--- src/rtl/line_mem_arbiter_pkg.sv ---
// line_mem_arbiter_pkg: shared encodings and default widths for the linear-memory arbiter.
package line_mem_arbiter_pkg;
    localparam int bram_in_width = 32;
    localparam int log2_bram_depth_in = 10;
    typedef enum logic {S_IDLE, S_HBURST} state_t;
    typedef enum logic {OWN_CORE, OWN_HOST} owner_t;
endpackage

--- src/rtl/line_mem_rd_router.sv ---
// line_mem_rd_router: one-cycle read tag pipeline steering memory read data to its requester.
module line_mem_rd_router
    import line_mem_arbiter_pkg::*;
#(
    parameter int DATA_WIDTH = bram_in_width
) (
    input  logic                  clk,
    input  logic                  rst,
    input  logic                  re,
    input  owner_t                owner,
    input  logic [DATA_WIDTH-1:0] mem_rdata,
    output logic                  core_rvld,
    output logic [DATA_WIDTH-1:0] core_rdata,
    output logic                  host_rvld,
    output logic [DATA_WIDTH-1:0] host_rdata
);
    logic   tag_vld;
    owner_t tag_own;

    always_ff @(posedge clk or posedge rst) begin
        if (rst) begin
            tag_vld <= 1'b0;
            tag_own <= OWN_CORE;
        end else begin
            tag_vld <= re;
            if (re) tag_own <= owner;
        end
    end

    assign core_rvld  = tag_vld && tag_own == OWN_CORE;
    assign host_rvld  = tag_vld && tag_own == OWN_HOST;
    assign core_rdata = core_rvld ? mem_rdata : '0;
    assign host_rdata = host_rvld ? mem_rdata : '0;
endmodule

--- src/rtl/line_mem_arbiter.sv ---
// line_mem_arbiter: shares the single-port linear memory between the core load/store path
// and the host preload engine; core has priority, host bursts are bounded and starvation-protected.
module line_mem_arbiter
    import line_mem_arbiter_pkg::*;
#(
    parameter int ADDR_WIDTH     = log2_bram_depth_in,
    parameter int DATA_WIDTH     = bram_in_width,
    parameter int HOST_BURST_MAX = 16,
    parameter int STARVE_LIMIT   = 8
) (
    input  logic                  i_clk,
    input  logic                  i_rst,
    input  logic                  i_core_req,
    input  logic                  i_core_we,
    input  logic [ADDR_WIDTH-1:0] i_core_addr,
    input  logic [DATA_WIDTH-1:0] i_core_wdata,
    output logic                  o_core_gnt,
    output logic                  o_core_stall,
    output logic [DATA_WIDTH-1:0] o_core_rdata,
    output logic                  o_core_rvld,
    input  logic                  i_host_req,
    input  logic                  i_host_we,
    input  logic                  i_host_last,
    input  logic [ADDR_WIDTH-1:0] i_host_addr,
    input  logic [DATA_WIDTH-1:0] i_host_wdata,
    output logic                  o_host_gnt,
    output logic [DATA_WIDTH-1:0] o_host_rdata,
    output logic                  o_host_rvld,
    output logic [ADDR_WIDTH-1:0] o_mem_addr,
    output logic                  o_mem_re,
    output logic                  o_mem_we,
    output logic [DATA_WIDTH-1:0] o_mem_wdata,
    input  logic [DATA_WIDTH-1:0] i_mem_rdata,
    output logic                  o_host_busy
);
    localparam int SW = $clog2(STARVE_LIMIT + 1);
    localparam int BW = $clog2(HOST_BURST_MAX + 1);

    state_t         state;
    logic [BW-1:0]  beat_cnt;
    logic [SW-1:0]  starve_cnt;
    logic           yield;
    logic           any_gnt;
    logic           sel_we;

    // Inside a burst the host owns the port outright; in idle it needs the core absent or to be starved.
    always_comb begin
        o_host_gnt = state == S_HBURST ? i_host_req
                   : i_host_req && (!i_core_req || starve_cnt == SW'(STARVE_LIMIT)) && !yield;
        o_core_gnt = state == S_IDLE && i_core_req && !o_host_gnt;
    end

    assign o_core_stall = i_core_req && !o_core_gnt;
    assign any_gnt      = o_host_gnt || o_core_gnt;
    assign sel_we       = o_host_gnt ? i_host_we : i_core_we;
    assign o_mem_re     = any_gnt && !sel_we;
    assign o_mem_we     = any_gnt && sel_we;
    assign o_mem_addr   = o_host_gnt ? i_host_addr : o_core_gnt ? i_core_addr : '0;
    assign o_mem_wdata  = o_host_gnt ? i_host_wdata : o_core_gnt ? i_core_wdata : '0;
    assign o_host_busy  = state == S_HBURST;

    always_ff @(posedge i_clk or posedge i_rst) begin
        if (i_rst) begin
            state      <= S_IDLE;
            beat_cnt   <= '0;
            starve_cnt <= '0;
            yield      <= 1'b0;
        end else begin
            starve_cnt <= o_host_gnt ? '0
                        : (i_host_req && starve_cnt != SW'(STARVE_LIMIT)) ? starve_cnt + 1'b1 : starve_cnt;
            if (state == S_IDLE) begin
                yield <= 1'b0;
                if (o_host_gnt && !i_host_last && HOST_BURST_MAX > 1) begin
                    state    <= S_HBURST;
                    beat_cnt <= BW'(1);
                end
            end else if (!i_host_req) begin
                state <= S_IDLE;
            end else begin
                beat_cnt <= beat_cnt + 1'b1;
                // A final beat ends the burst cleanly; hitting the cap forces one idle cycle for the core.
                if (i_host_last || beat_cnt == BW'(HOST_BURST_MAX - 1)) begin
                    state <= S_IDLE;
                    yield <= !i_host_last;
                end
            end
        end
    end

    line_mem_rd_router #(.DATA_WIDTH(DATA_WIDTH)) u_rd_router (
        .clk        (i_clk),
        .rst        (i_rst),
        .re         (o_mem_re),
        .owner      (o_host_gnt ? OWN_HOST : OWN_CORE),
        .mem_rdata  (i_mem_rdata),
        .core_rvld  (o_core_rvld),
        .core_rdata (o_core_rdata),
        .host_rvld  (o_host_rvld),
        .host_rdata (o_host_rdata)
    );
endmodule

--- config.mk ---
export PLATFORM = asap7
export DESIGN_NAME = line_mem_arbiter
export DESIGN_NICKNAME = d
export VERILOG_FILES = /design/src/rtl/line_mem_arbiter_pkg.sv /design/src/rtl/line_mem_rd_router.sv /design/src/rtl/line_mem_arbiter.sv
export SDC_FILE = /design/constraint.sdc
export NUM_CORES = 1
export LEC_CHECK = 0
export ABC_AREA = 1
export BUFFER_PORTS_ARGS = -buffer_cell BUFx2_ASAP7_75t_R
export CORE_ASPECT_RATIO = 0.7
export CORE_UTILIZATION = 40
export CORNER = WC
export CTS_BUF_LIST = BUFx8_ASAP7_75t_R BUFx16f_ASAP7_75t_R
export CTS_CLUSTER_SIZE = 30
export DETAILED_ROUTE_END_ITERATION = 10
export GPL_TIMING_DRIVEN = 0
export PLACE_DENSITY = 0.91
export SLEW_MARGIN = 20
export SYNTH_ARGS = -nofsm -noshare
export SYNTH_HDL_FRONTEND = slang
export SYNTH_SLANG_ARGS = --single-unit
--- constraint.sdc ---
# times in ps, capacitances in fF
create_clock -name i_clk -period 1180 [get_ports i_clk]
set_input_delay 0 -clock i_clk [delete_from_list [all_inputs] [get_ports i_clk]]
set_output_delay 0 -clock i_clk [all_outputs]
set_load 2 [all_outputs]
--- asap7_excerpts/config.mk ---
# Some lines of asap7/config.mk
# The design's config.mk overrides what is set with ?=.
export DONT_USE_CELLS          = *x1p*_ASAP7* *xp*_ASAP7*
export DONT_USE_CELLS          += SDF* ICG*
export PLACE_DENSITY ?= 0.60
export MIN_ROUTING_LAYER       ?= M2
export MIN_CLK_ROUTING_LAYER   ?= M4
export MAX_ROUTING_LAYER       ?= M7
--- asap7_excerpts/tech.lef ---
# Some lines of asap7/lef/asap7_tech_1x_201209.lef
LAYER M2
  TYPE ROUTING ;
  DIRECTION HORIZONTAL ;
  WIDTH 0.018 ;
  PITCH 0.045 0.036 ;
END M2
LAYER M3
  TYPE ROUTING ;
  DIRECTION VERTICAL ;
  PITCH 0.036 ;
  WIDTH 0.018 ;
END M3
LAYER M4
  TYPE ROUTING ;
  DIRECTION HORIZONTAL ;
  PITCH 0.048 ;
  WIDTH 0.024 ;
END M4
LAYER M5
  TYPE ROUTING ;
  DIRECTION VERTICAL ;
  PITCH 0.048 ;
  WIDTH 0.024 ;
END M5
LAYER M6
  TYPE ROUTING ;
  DIRECTION HORIZONTAL ;
  PITCH 0.064 ;
  WIDTH 0.032 ;
END M6
LAYER M7
  TYPE ROUTING ;
  DIRECTION VERTICAL ;
  PITCH 0.064 ;
  WIDTH 0.032 ;
  TYPE ROUTING ;
  DIRECTION VERTICAL ;
END M7
# Some lines of asap7/lef/asap7sc7p5t_28_R_1x_220121a.lef
SITE asap7sc7p5t
  CLASS CORE ;
  SIZE 0.054 BY 0.270 ;
END asap7sc7p5t
--- asap7_excerpts/setRC.tcl ---
# Some lines of asap7/setRC.tcl
# Resistance in kohm and capacitance in fF, per um of wire. Final timing uses extracted values instead.
set_layer_rc -layer M2 -resistance 4.62311E-02 -capacitance 1.84542E-01
set_layer_rc -layer M3 -resistance 3.63251E-02 -capacitance 1.53955E-01
set_layer_rc -layer M4 -resistance 2.03083E-02 -capacitance 1.89434E-01
set_layer_rc -layer M5 -resistance 1.93005E-02 -capacitance 1.71593E-01
set_layer_rc -layer M6 -resistance 1.18619E-02 -capacitance 1.76146E-01
set_layer_rc -layer M7 -resistance 1.25311E-02 -capacitance 1.47030E-01
set_wire_rc -signal -resistance 3.23151E-02 -capacitance 1.73323E-01
set_wire_rc -clock -resistance 5.13971E-02 -capacitance 1.44549E-01
--- asap7_excerpts/cells.lib ---
/* An excerpt, not the whole library; the values are those that the flow read. It holds, for a
   selection of cell families, the type with the most total area after synthesis (run 1). Some cells
   of the worst setup path after layout (run 1) are included. Delay tables are given for some arcs
   of that path. Where several tables fit an arc's edges, the slowest sets its delay; tables that
   set no delay on this path are left out. Units and nominal conditions, the same in each file, are
   given once. Other cells, attributes and tables are omitted. */
/* asap7/lib/NLDM/asap7sc7p5t_AO_RVT_SS_nldm_211120.lib.gz */
library (asap7sc7p5t_AO_RVT_SS_nldm_211120) {
  delay_model : table_lookup;
  capacitive_load_unit (1,ff);
  leakage_power_unit : "1pW";
  time_unit : "1ps";
  voltage_unit : "1V";
  input_threshold_pct_fall : 50;
  input_threshold_pct_rise : 50;
  nom_temperature : 100;
  nom_voltage : 0.63;
  output_threshold_pct_fall : 50;
  output_threshold_pct_rise : 50;
  slew_lower_threshold_pct_fall : 10;
  slew_lower_threshold_pct_rise : 10;
  slew_upper_threshold_pct_fall : 90;
  slew_upper_threshold_pct_rise : 90;
  operating_conditions (PVT_0P63V_100C) {
    process : 1;
    temperature : 100;
    voltage : 0.63;
  }
  lu_table_template (delay_template_7x7_x1) {
    variable_1 : input_net_transition;
    variable_2 : total_output_net_capacitance;
  }
  cell (AO21x2_ASAP7_75t_R) {
    area : 0.10206;
    leakage_power () {
      value : 2239.41;
    }
    pin (Y) {
      direction : output;
      function : "(A1 * A2) + (B)";
      timing () {
        related_pin : "A1";
        timing_sense : positive_unate;
        timing_type : combinational;
        cell_fall (delay_template_7x7_x1) {
          index_1 ("5, 10, 20, 40, 80, 160, 320");
          index_2 ("1.44, 2.88, 5.76, 11.52, 23.04, 46.08, 92.16");
          values ( \
            "36.7814, 42.1125, 50.8241, 65.9798, 94.4474, 150.405, 261.918", \
            "38.3347, 43.5485, 52.314, 67.4405, 95.9161, 151.915, 263.329", \
            "40.9949, 46.3296, 55.0408, 70.2139, 98.6804, 154.648, 266.169", \
            "47.3622, 52.8475, 61.3008, 76.736, 105.008, 161.153, 272.531", \
            "58.1453, 63.6207, 72.4629, 87.641, 116.129, 172.059, 283.592", \
            "72.9078, 78.7103, 87.9028, 103.447, 132.026, 188.08, 299.493", \
            "92.5833, 98.9202, 108.694, 124.735, 153.721, 209.833, 321.661" \
          );
        }
      }
    }
    pin (A1) {
      direction : input;
      capacitance : 0.514953;
    }
    pin (A2) {
      direction : input;
      capacitance : 0.529686;
    }
    pin (B) {
      direction : input;
      capacitance : 0.530288;
    }
  }
}
/* asap7/lib/NLDM/asap7sc7p5t_INVBUF_RVT_SS_nldm_220122.lib.gz */
library (asap7sc7p5t_INVBUF_RVT_SS_nldm_211120) {
  lu_table_template (delay_template_7x7_x1) {
    variable_1 : input_net_transition;
    variable_2 : total_output_net_capacitance;
  }
  cell (BUFx2_ASAP7_75t_R) {
    area : 0.0729;
    leakage_power () {
      value : 1885.9;
    }
    pin (Y) {
      direction : output;
      function : "A";
      timing () {
        related_pin : "A";
        timing_sense : positive_unate;
        timing_type : combinational;
        cell_fall (delay_template_7x7_x1) {
          index_1 ("5, 10, 20, 40, 80, 160, 320");
          index_2 ("1.44, 2.88, 5.76, 11.52, 23.04, 46.08, 92.16");
          values ( \
            "27.6902, 32.3373, 40.2369, 54.6986, 82.7959, 138.678, 250.223", \
            "29.3422, 33.9744, 41.8852, 56.3616, 84.4575, 140.361, 251.908", \
            "32.9584, 37.607, 45.5072, 60.0092, 88.1342, 144.035, 255.588", \
            "39.9892, 44.6455, 52.5143, 66.8659, 94.9252, 150.788, 262.339", \
            "51.0861, 56.051, 64.2226, 78.8034, 106.827, 162.144, 273.686", \
            "65.5947, 71.0918, 79.6918, 94.6481, 122.853, 178.479, 288.892", \
            "84.2326, 90.3932, 99.7744, 115.247, 143.56, 199.475, 310.949" \
          );
        }
      }
    }
    pin (A) {
      direction : input;
      capacitance : 0.5065;
    }
  }
}
/* asap7/lib/NLDM/asap7sc7p5t_OA_RVT_SS_nldm_211120.lib.gz */
library (asap7sc7p5t_OA_RVT_SS_nldm_211120) {
  lu_table_template (delay_template_7x7_x1) {
    variable_1 : input_net_transition;
    variable_2 : total_output_net_capacitance;
  }
  cell (OAI21x1_ASAP7_75t_R) {
    area : 0.11664;
    pin (Y) {
      direction : output;
      function : "(!A1 * !A2) + (!B)";
      timing () {
        related_pin : "B";
        timing_sense : negative_unate;
        timing_type : combinational;
        when : "(!A1 * A2)";
        cell_rise (delay_template_7x7_x1) {
          index_1 ("5, 10, 20, 40, 80, 160, 320");
          index_2 ("0.72, 1.44, 2.88, 5.76, 11.52, 23.04, 46.08");
          values ( \
            "8.19309, 10.6471, 15.4318, 24.8415, 43.4322, 80.3532, 154.138", \
            "10.0021, 12.4443, 17.2734, 26.6699, 45.2691, 82.1106, 155.905", \
            "13.127, 16.0985, 20.9088, 30.3401, 48.9148, 85.7386, 159.617", \
            "17.3281, 21.4782, 27.9025, 37.7898, 56.5249, 93.3597, 166.807", \
            "22.5273, 28.4069, 37.5461, 51.2348, 71.7405, 108.416, 181.954", \
            "29.4795, 37.3772, 49.853, 68.9782, 97.3954, 139.059, 212.137", \
            "37.8437, 48.1842, 65.2948, 91.8773, 131.752, 189.849, 273.82" \
          );
        }
      }
    }
    pin (A1) {
      direction : input;
      capacitance : 1.02824;
    }
    pin (A2) {
      direction : input;
      capacitance : 0.874367;
    }
    pin (B) {
      direction : input;
      capacitance : 1.16756;
    }
  }
}
/* asap7/lib/NLDM/asap7sc7p5t_SEQ_RVT_SS_nldm_220123.lib */
library (asap7sc7p5t_SEQ_RVT_SS_nldm_220123) {
  cell (DFFASRHQNx1_ASAP7_75t_R) {
    area : 0.37908;
    leakage_power () {
      value : 4004.39;
    }
    pin (QN) {
      direction : output;
      function : "IQN";
    }
    pin (CLK) {
      direction : input;
      capacitance : 0.433982;
    }
    pin (D) {
      direction : input;
      capacitance : 0.527811;
    }
    pin (RESETN) {
      direction : input;
      capacitance : 0.704025;
    }
    pin (SETN) {
      direction : input;
      capacitance : 1.02641;
    }
    ff (IQN,IQNN) {
      clear : "!SETN";
      clocked_on : "CLK";
      next_state : "!D";
      preset : "!RESETN";
    }
  }
}
/* asap7/lib/NLDM/asap7sc7p5t_SIMPLE_RVT_SS_nldm_211120.lib.gz */
library (asap7sc7p5t_SIMPLE_RVT_SS_nldm_211120) {
  cell (AND3x1_ASAP7_75t_R) {
    area : 0.08748;
    leakage_power () {
      value : 1507.8;
    }
    pin (Y) {
      direction : output;
      function : "(A * B * C)";
    }
    pin (A) {
      direction : input;
      capacitance : 0.548668;
    }
    pin (B) {
      direction : input;
      capacitance : 0.511133;
    }
    pin (C) {
      direction : input;
      capacitance : 0.510343;
    }
  }
  cell (NOR2x1_ASAP7_75t_R) {
    area : 0.08748;
    leakage_power () {
      value : 1352.53;
    }
    pin (Y) {
      direction : output;
      function : "(!A * !B)";
    }
    pin (A) {
      direction : input;
      capacitance : 0.940205;
    }
    pin (B) {
      direction : input;
      capacitance : 0.955654;
    }
  }
}
**After elaboration in Yosys (flattened, before gate mapping)**

Index checks and enable logic that the tools add are counted.

- Bits in writable memories: 0
- Bits of input ports: 123
- Latch bits: 0
- Memories kept: 0
- Output and inout port bits: 114
- Bits in read-only memories: 0
- Register bits after elaboration: 13

- Reduce and logical (&&, ||, !) cells: 24
- Divide/modulo/power cells: 0
- Eq/ne operators: 5
- Mux-type cells: 21
- Bitwise operators: 2
- Multipliers: 0
- Magnitude comparators: 0
- Add/subtract/negate cells: 2
- Shift-type cells: 0

Operators with widths:

| cell | number |
|---|---|
| two-way mux 32 bit | 4 |
| two-way mux 10 bit | 2 |
| two-way mux 5 bit | 3 |
| logical AND 1 bit | 11 |
| two-way mux 1 bit | 10 |
| two-way mux 4 bit | 2 |
| logical NOT 1 bit | 6 |
| adder 5 x 1 -> 5 bit (second input constant) | 1 |
| == test 5 x 4 -> 1 bit (second input constant) | 1 |
| adder 4 x 1 -> 4 bit (second input constant) | 1 |
| == test 4 bit (second input constant) | 1 |
| != test 4 bit (second input constant) | 1 |
| AND reduction 2 bit | 2 |
| nonzero test 2 bit | 2 |
| logical OR 1 bit | 3 |
| != test 2 x 1 -> 1 bit (second input constant) | 1 |
| != test 2 bit (second input constant) | 1 |
| NOT 1 bit | 2 |

**Logic depth before layout (Yosys ltp)**

Gate-level depths: netlist (run 1).

- Depth after elaboration: 9
- Mapped depth: 8
- Gate-level depth less buffers: 7

**Hierarchy**

From an unflattened synthesis (run 1), not the netlist that was laid out.

- Cell total of the unflattened synthesis: 347
- Area, all modules: 41.728 um^2

Modules (own cells, without submodules):

| module | cells an instance | area an instance (um^2) | instances |
|---|---|---|---|
| line_mem_arbiter | 227 | 22.701 | 1 |
| line_mem_rd_router | 120 | 19.027 | 1 |

**Worst setup path before layout (run 1)**

OpenSTA, ideal clock, no wires.

- Path type: reg-to-reg
- Start: register state (netlist: o_host_busy)
- End: register beat_cnt[0]
- Buffers on the path: 0
- Cell stages (with the launch flop): 7
- Setup time: 34.5 ps
- Path slack: 788.8 ps
- Data arrival time: 356.7 ps
- Cell sequence: DFFASRHQNx1 NAND2x1 INVx2 OAI21x1 NAND2x2 OAI21x1 OA21x2

- Longest elaborated chain between the ends: 4
- Elaborated cells on any way between the ends: 6
- Those cells by class: 1 x eq/ne; 2 x mux; 3 x reduce/logical

RTL lines:

| what | line | source |
|---|---|---|
| start: declaration | line_mem_arbiter.sv:39 | `state_t state;` |
| start signal: assignment | line_mem_arbiter.sv:64 | `state <= S_IDLE;` |
| start signal: assignment | line_mem_arbiter.sv:74 | `state <= S_HBURST;` |
| start signal: assignment | line_mem_arbiter.sv:78 | `state <= S_IDLE;` |
| two-way mux 1 bit | line_mem_arbiter.sv:48 | `o_host_gnt = state == S_HBURST ? i_host_req` |
| logical AND 1 bit | line_mem_arbiter.sv:73 | `if (o_host_gnt && !i_host_last && HOST_BURST_MAX > 1) begin` |
| nonzero test 2 bit (no line) | n/a |  |
| AND reduction 2 bit (no line) | n/a |  |
| end signal: assignment | line_mem_arbiter.sv:80 | `beat_cnt <= beat_cnt + 1'b1;` |
| end: declaration | line_mem_arbiter.sv:40 | `logic [BW-1:0] beat_cnt;` |

Several ways; a longest one is shown, not always the timed one.
A chain may end at the register's enable or synchronous reset.

**Final worst setup path (run 1)**

- Start: register state (netlist: o_host_busy)
- End: output o_mem_wdata[3]

- Longest elaborated chain between the ends: 5
- Elaborated cells on any way between the ends: 7
- Those cells by class: 3 x mux; 1 x bitwise; 3 x reduce/logical

RTL lines:

| what | line | source |
|---|---|---|
| two-way mux 1 bit or NOT 1 bit (tied branches) | n/a |  |
| logical NOT 1 bit or logical AND 1 bit (tied branches) | line_mem_arbiter.sv:50 | `o_core_gnt = state == S_IDLE && i_core_req && !o_host_gnt;` |
| logical AND 1 bit | line_mem_arbiter.sv:50 |  |
| two-way mux 32 bit | line_mem_arbiter.sv:59 | `assign o_mem_wdata = o_host_gnt ? i_host_wdata : o_core_gnt ? i_core_wdata : '0;` |
| two-way mux 32 bit (*) | line_mem_arbiter.sv:59 |  |
| end: declaration | line_mem_arbiter.sv:32 | `output logic [DATA_WIDTH-1:0] o_mem_wdata,` |

Every way passes the cells marked *; elsewhere a longest branch is shown, timed or not.

**Cells and area after synthesis (run 1), for the excerpt's cell types**

Cells by type:

| library cell | number | area (um^2) |
|---|---|---|
| AND3x1 | 75 | 6.561 |
| DFFASRHQNx1 | 13 | 4.928 |
| AO21x2 | 39 | 3.980 |
| BUFx2 | 18 | 1.312 |
| NOR2x1 | 12 | 1.050 |
| OAI21x1 | 8 | 0.933 |
| types not in the excerpt (17) | 97 | 8.704 |
| all cells | 262 | 27.469 |

**Slew, load and delay along the final worst setup path (run 1)**

Extracted parasitics: loads include the wires, and delays are computed at the effective capacitance, not at the whole load.

- Path type: reg-to-output
- Clock arrival at the launching flip-flop: 60.7 ps

Arc by arc:

| library cell | pins | edges | input wire delay (ps) | input slew (ps) | fanout | output load (fF) | cell delay (ps) |
|---|---|---|---|---|---|---|---|
| DFFASRHQNx1 | CLK to QN | rise to fall | 0.0 | 18.2 | 4 | 4.42 | 119.5 |
| NAND2x1 | A to Y | fall to rise | 0.5 | 77.9 | 2 | 2.54 | 52.6 |
| INVx2 | A to Y | rise to fall | 0.3 | 59.8 | 3 | 3.27 | 28.3 |
| OAI21x1 | B to Y | fall to rise | 0.2 | 30.8 | 9 | 8.17 | 41.3 |
| NAND2x2 | B to Y | rise to fall | 2.3 | 131.0 | 7 | 6.65 | 51.3 |
| AND2x4 | B to Y | fall to fall | 1.7 | 64.3 | 7 | 6.70 | 51.9 |
| BUFx4f | A to Y | fall to fall | 0.7 | 26.1 | 10 | 6.69 | 39.2 |
| AO21x2 | A1 to Y | fall to fall | 0.3 | 24.7 | 1 | 1.21 | 41.6 |
| BUFx2 | A to Y | fall to fall | 0.2 | 16.6 | 1 | 2.37 | 34.6 |

- Data arrival time: 527.4 ps
- Data required time: 1180.0 ps
- Path slack: 652.6 ps

==> results.json, run 1 <==
{
  "dp_cells": 560,
  "drc": 0,
  "synth_compound_area_share_pct": 25.4,
  "skew_ps": 1.49,
  "final_area_sq_um": 47.6,
  "place_ws_ps": 723,
  "clk-insertion-delay-late_ps": 61,
  "cts.sinks": 13,
  "grt_pass1_vias": 3435,
  "hpwl_um": 986,
  "fin_crit_sh_pct": 44.7,
  "final_nets": 643,
  "clockBufferDepth": 2,
  "portBuffers": 236,
  "worstPathRequired_ps": 1180,
  "dr_total_vias": 3600,
  "timing.hold.ws_ps": 1.30,
  "grt_pass1_wl_mm": 1.65,
  "start_util_pct": 41.4,
  "seq_area_frac_synth_pct": 17.9,
  "fin_tns_setup_ps": 0,
  "area_growth_pct": 73.2,
  "viasPerCell": 6.33,
  "wl_per_cell_um": 1.95,
  "grt_max_degree": 14,
  "end_kind": "output pin",
  "slew_viol_final": 0,
  "gp_congestion": 0.575,
  "finalPower_uw": 69.6,
  "fmaxAchievable_mhz": 1900,
  "setup_violations": 0,
  "cts_resized": 0,
  "synth.ff_latch_count": 13,
  "die_area_sq_um": 106,
  "diodes": 0,
  "path_class": "register to output pin",
  "syn-instance-count": 262,
  "htreeDepth": 1,
  "hold_viol": 0,
  "drtIter0Drc": 52,
  "status": "finished, final reports clean",
  "die_y_um": 8.93,
  "cts_made_buffers": 3,
  "synth-simple-area-share_pct": 44.6,
  "drtAntennaViolNets": 0,
  "wirelength_mm": 1.11,
  "ir_worst_vdd_v": 0.000640,
  "clockRootBuffer": "BUFx8",
  "synth_cell_type_count": 23,
  "period_needed_ps": 527,
  "hp-class": "primary input to register",
  "io_pins": 237,
  "rows": 25,
  "tritoncts": "done",
  "yosysWarnings": 1,
  "core_area_sq_um": 66.3,
  "synth.avg_cell_area_sq_um": 0.105,
  "drive_gt1_share_pct": 68.0,
  "final_core_util_pct": 71.7,
  "worst_pin_slew_ps": 170,
  "setup_ws_ps": 653,
  "critical_path_arrival_ps": 527,
  "grt-ovfl-total": 0,
  "path_clk_slew_ps": 18,
  "ys_top_cells_by_area": "AND3x1, DFFASRHQNx1, AO21x2",
  "p_leak_nw": 671,
  "grt.total_usage_pct": 12.0,
  "synthAdderAreaFrac_pct": 0,
  "placed_cell_area_sq_um": 46.7,
  "cp_max_fo": 10,
  "synth_comb_area_leader": "simple AND/OR/NAND/NOR gates",
  "final_cells": 569,
  "rsz0062_at_grt": "no",
  "syn_area_sq_um": 27.5,
  "slew_headroom_pct": 46.9,
  "synthXorXnorAreaFrac_pct": 1.75,
  "fp.dieW_um": 11.9,
  "synth_top_area_share_pct": 23.9,
  "worstSetupStartpointType": "register",
  "dr.pass1.iters": 3,
  "drv_cap": 0,
  "synth_top_cell_by_area": "AND3x1",
  "p_per_area_mw_per_mm2": 1460
}
-- sequential cells by signal (all words and copies together), names as in the netlist --
register,count
beat_cnt,5
o_host_busy,1
starve_cnt,4
u_rd_router.tag_own,1
u_rd_router.tag_vld,1
yield,1
-- timing repair --
item                                    4_1_cts  5_1_grt
hold buffers                                  5        0
setup buffers                                 0        0
endpoints found under the setup margin        0        0
hold endpoints to repair                     17        0
-- final cells by class --
| class | count | area, sq um |
|---|---|---|
| Timing Repair Buffer | 241 | 17.6 |
| Fill cell | 375 | 18.7 |
| Multi-Input combinational cell | 207 | 19.7 |
| Tap cell | 50 | 1.46 |
| Clock inverter | 1 | 0.0437 |
| Inverter | 18 | 0.831 |
| Tie cell | 13 | 0.569 |
| Buffer | 23 | 1.95 |
| Sequential cell | 13 | 4.93 |
| Clock buffer | 3 | 0.525 |
-- metal layers --
layer	vias up	routed length (um)	track usage [%]
M1	1391	-	-
M2	1731	335	23.8
M3	339	468	22.4
M4	139	186	5.96
M5	0	119	7.02
M6	0	0	0
M7	-	0	0
-- logic make-up (layout without fill, tap and decap cells) --
group | count (synthesis) | after routing
xor+xnor | 3 | 3
other cells | 1 | 13
buf+inv | 41 | 286
flops | 13 | 13
simple gates | 138 | 138
compound gates | 66 | 66
-- final timing paths --
| kind | slack (ps) | startpoint | cells after the start | endpoint |
|---|---|---|---|---|
| max | 653 | o_host_busy$_DFF_PP0_ | 8 | o_mem_wdata[3] |
| min | 1 | i_host_req | 4 | yield$_DFFE_PP0P_ |
| max reg2reg | 748 | o_host_busy$_DFF_PP0_ | 6 | beat_cnt[0]$_DFFE_PP0P_ |
| min reg2reg | 86 | beat_cnt[2]$_DFFE_PP0P_ | 1 | beat_cnt[2]$_DFFE_PP0P_ |
| max in group asynchronous | 1139 | i_rst | 3 | yield$_DFFE_PP0P_ |
| min in group asynchronous | 9 | i_rst | 3 | beat_cnt[1]$_DFFE_PP0P_ |
-- cell usage after synthesis --
cell type,instances
AO21x1,7
INVx2,3
BUFx6f,2
NOR2x1,12
DFFASRHQNx1,13
XOR2x2,2
OR3x1,2
TIEHIx1,1
AND2x4,1
OA21x2,3
OAI22x1,3
INVx1,15
BUFx2,18
NAND2x2,1
XNOR2x2,1
NAND3x1,1
OAI21x1,8
AND3x1,75
AO21x2,39
BUFx4f,3
AND2x2,36
NAND2x1,10
AOI21x1,6
-- cell usage in the layout (no fill, tap or decap) --
master       synthesis  final
OA21x2               3      3
XOR2x2               2      2
AND3x1              75     75
AOI21x1              6      6
BUFx6f               2      2
BUFx2               18    259
AND2x2              36     36
NAND2x2              1      1
XNOR2x2              1      1
INVx2                3      3
AND2x4               1      1
TIEHIx1              1     13
DFFASRHQNx1         13     13
NOR2x1              12     12
BUFx4f               3      3
NAND3x1              1      1
AO21x2              39     39
OR3x1                2      2
OAI22x1              3      3
INVx1               15     16
AO21x1               7      7
NAND2x1             10     10
OAI21x1              8      8
BUFx8                0      3
-- critical path, cell delays in order, from the launching register on --
cell,delay [ps]
DFFASRHQNx1,120
NAND2x1,53
INVx2,28
OAI21x1,41
NAND2x2,51
AND2x4,52
BUFx4f,39
AO21x2,42
BUFx2,35
-- power by group --
part / leakage [nW] / internal, mW / switching (mW) / total, mW
logic: 634 / 0.0238 / 0.0216 / 0.0460
registers: 27.3 / 0.0105 / 0.00254 / 0.0131
clock network: 10.3 / 0.00686 / 0.00357 / 0.0104
total: 671 / 0.0412 / 0.0277 / 0.0696
Note: power is estimated with default switching activity, not from simulation.
==> run 2, diff against run 1 <==
- CORE_UTILIZATION: 40 -> 34
- PLACE_DENSITY: 0.91 -> 0.83
- clock period: 1180 -> 460 ps (I/O delays scaled with it)
==> results.json, run 2 (synthesis gave the netlist of run 1 again) <==
{
  "clk-insertion-delay-late_ps": 61,
  "finalPower_uw": 182,
  "period_needed_ps": 446,
  "drtIter0Drc": 66,
  "clockRootBuffer": "BUFx8",
  "n_fill_cell": 436,
  "worstPathRequired_ps": 460,
  "hp-start": "i_host_req",
  "layout_common_cells": "BUFx2, AND3x1, AO21x2, AND2x2, INVx1",
  "area_growth_pct": 78.1,
  "end_kind": "output pin",
  "wl_m4_um": 185,
  "hpwl_um": 959,
  "top_layer": "M5",
  "worst_pin_slew_ps": 171,
  "setup_violations": 0,
  "cts.sinks": 13,
  "critical_path_arrival_ps": 446,
  "final_common_cell": "BUFx2",
  "rr_endpoint": "beat_cnt[0]$_DFFE_PP0P_",
  "final_nets": 657,
  "diodes": 0,
  "htreeDepth": 1,
  "tritoncts": "done",
  "whs_endpoint": "yield$_DFFE_PP0P_",
  "rows": 27,
  "grt_pass1_wl_mm": 1.67,
  "die_y_um": 9.52,
  "wl_m3_um": 465,
  "critPathSlowestCell": "DFFASRHQNx1",
  "hold_depth": 4,
  "core_area_sq_um": 77.9,
  "slew_headroom_pct": 46.6,
  "grt_max_degree": 14,
  "path_cells": "NAND2x1 -> INVx2 -> OAI21x1 -> BUFx6f -> NAND2x2 -> AND2x4 -> BUFx4f -> AO21x2 -> BUFx2",
  "grt.total_usage_pct": 10.6,
  "top_regs": "beat_cnt: 5 flops, starve_cnt: 4 flops",
  "cts_made_buffers": 3,
  "dr.pass1.iters": 4,
  "drtAntennaViolNets": 0,
  "grt_pass1_vias": 3454,
  "fmaxAchievable_mhz": 2240,
  "clockBufferDepth": 2,
  "r2r_cells": 8,
  "wl_per_cell_um": 1.91,
  "gp_congestion": 0.557,
  "skew_ps": 2.01,
  "hold_viol": 0,
  "grt-ovfl-total": 0,
  "wirelength_mm": 1.12,
  "start_util_pct": 35.2,
  "cp_max_fo": 10,
  "wl_m2_um": 351,
  "status": "finished, final reports clean",
  "die_area_sq_um": 121,
  "reg2reg_from": "o_host_busy$_DFF_PP0_",
  "fin_crit_sh_pct": 96.9,
  "fp.dieW_um": 12.7,
  "hp-class": "primary input to register",
  "io_pins": 237,
  "final_core_util_pct": 62.8,
  "r2r_slack_ps": 54,
  "largest_reg_flops": 5,
  "worstSetupStartpointType": "register",
  "slew_viol_final": 0,
  "ir_worst_vdd_v": 0.00159,
  "p_leak_nw": 690,
  "p_per_area_mw_per_mm2": 3730,
  "portBuffers": 236,
  "viasPerCell": 6.16,
  "top_register": "beat_cnt",
  "critPathMaxStageDelay_ps": 98,
  "drc": 0,
  "path_clk_slew_ps": 18,
  "drive_gt1_share_pct": 69.0,
  "drv_cap": 0,
  "path_class": "register to output pin",
  "dr_total_vias": 3615
}
[run 2: cell types whose count changed in the layout (fill, tap and decap cells not counted), sizes merged]
cell and delta:
BUF +14
[run 2: worst max path at each step]
stage | cells after the start | endpoint | startpoint
final | 9 | o_mem_addr[1] | o_host_busy$_DFF_PP0_
after global routing | 9 | o_mem_addr[1] | o_host_busy$_DFF_PP0_
after CTS | 9 | o_mem_wdata[6] | o_host_busy$_DFF_PP0_
after detailed placement | 8 | o_mem_addr[7] | o_host_busy$_DFF_PP0_
after global placement | 8 | o_mem_wdata[1] | o_host_busy$_DFF_PP0_
after floorplan | 6 | beat_cnt[0]$_DFFE_PP0P_ | o_host_busy$_DFF_PP0_
[run 2: metal layers]
metal / up-vias / GRT usage (%)
M1: 1419 / -
M7: - / 0
M3: 344 / 20.2
M6: 0 / 0
M4: 137 / 5.77
M2: 1715 / 20.9
M5: 0 / 4.94
[run 2: power breakdown]
part	switching [mW]	leakage, nW	internal [mW]
clock	0.00895	10.3	0.0176
sequential	0.00563	27.3	0.0270
combinational	0.0576	652	0.0648
total	0.0722	690	0.109
[run 2: repair_timing]
item	4_1_cts	5_1_grt
pin swaps	2	2
endpoints found under the hold margin	17	0
setup endpoints to repair	43	42
hold buffers	5	0
gates resized for setup	2	4
setup buffers	5	8
cloned	0	1
[run 2: cell type report]
| class | instances | area, sq um | share of cell area, % |
|---|---|---|---|
| Tie cell | 13 | 0.569 | 1.16 |
| Timing Repair Buffer | 255 | 18.7 | 38.2 |
| Buffer | 23 | 2.01 | 4.11 |
| Clock inverter | 1 | 0.0437 | 0.0894 |
| Tap cell | 54 | 1.57 | 3.22 |
| Multi-Input combinational cell | 207 | 19.8 | 40.4 |
| Sequential cell | 13 | 4.93 | 10.1 |
| Clock buffer | 3 | 0.525 | 1.07 |
| Inverter | 18 | 0.831 | 1.70 |
[run 2: stage by stage]
stage	instances	hold WS (ps)	TNS [ps]	cell area [sq um]	worst slack, ps
5_1_grt	587	7.12	-6.62	48.9	-1.25
2_1_floorplan	274	10.8	0	28.0	68.8
3_3_place_gp	564	41.4	0	46.8	4.40
6_report	587	4.09	0	48.9	14.1
4_1_cts	578	4.63	-123	48.1	-7.30
3_5_place_dp	564	44.7	0	46.8	2.20
[run 2: critical path, delay by kind of cell, from the launching register on]
kind / cells / cell delay [ps]
buffers and inverters: 4 / 132
and+or+nand+nor: 3 / 94
DFF: 1 / 98
AOI/OAI and AO/OA: 2 / 57
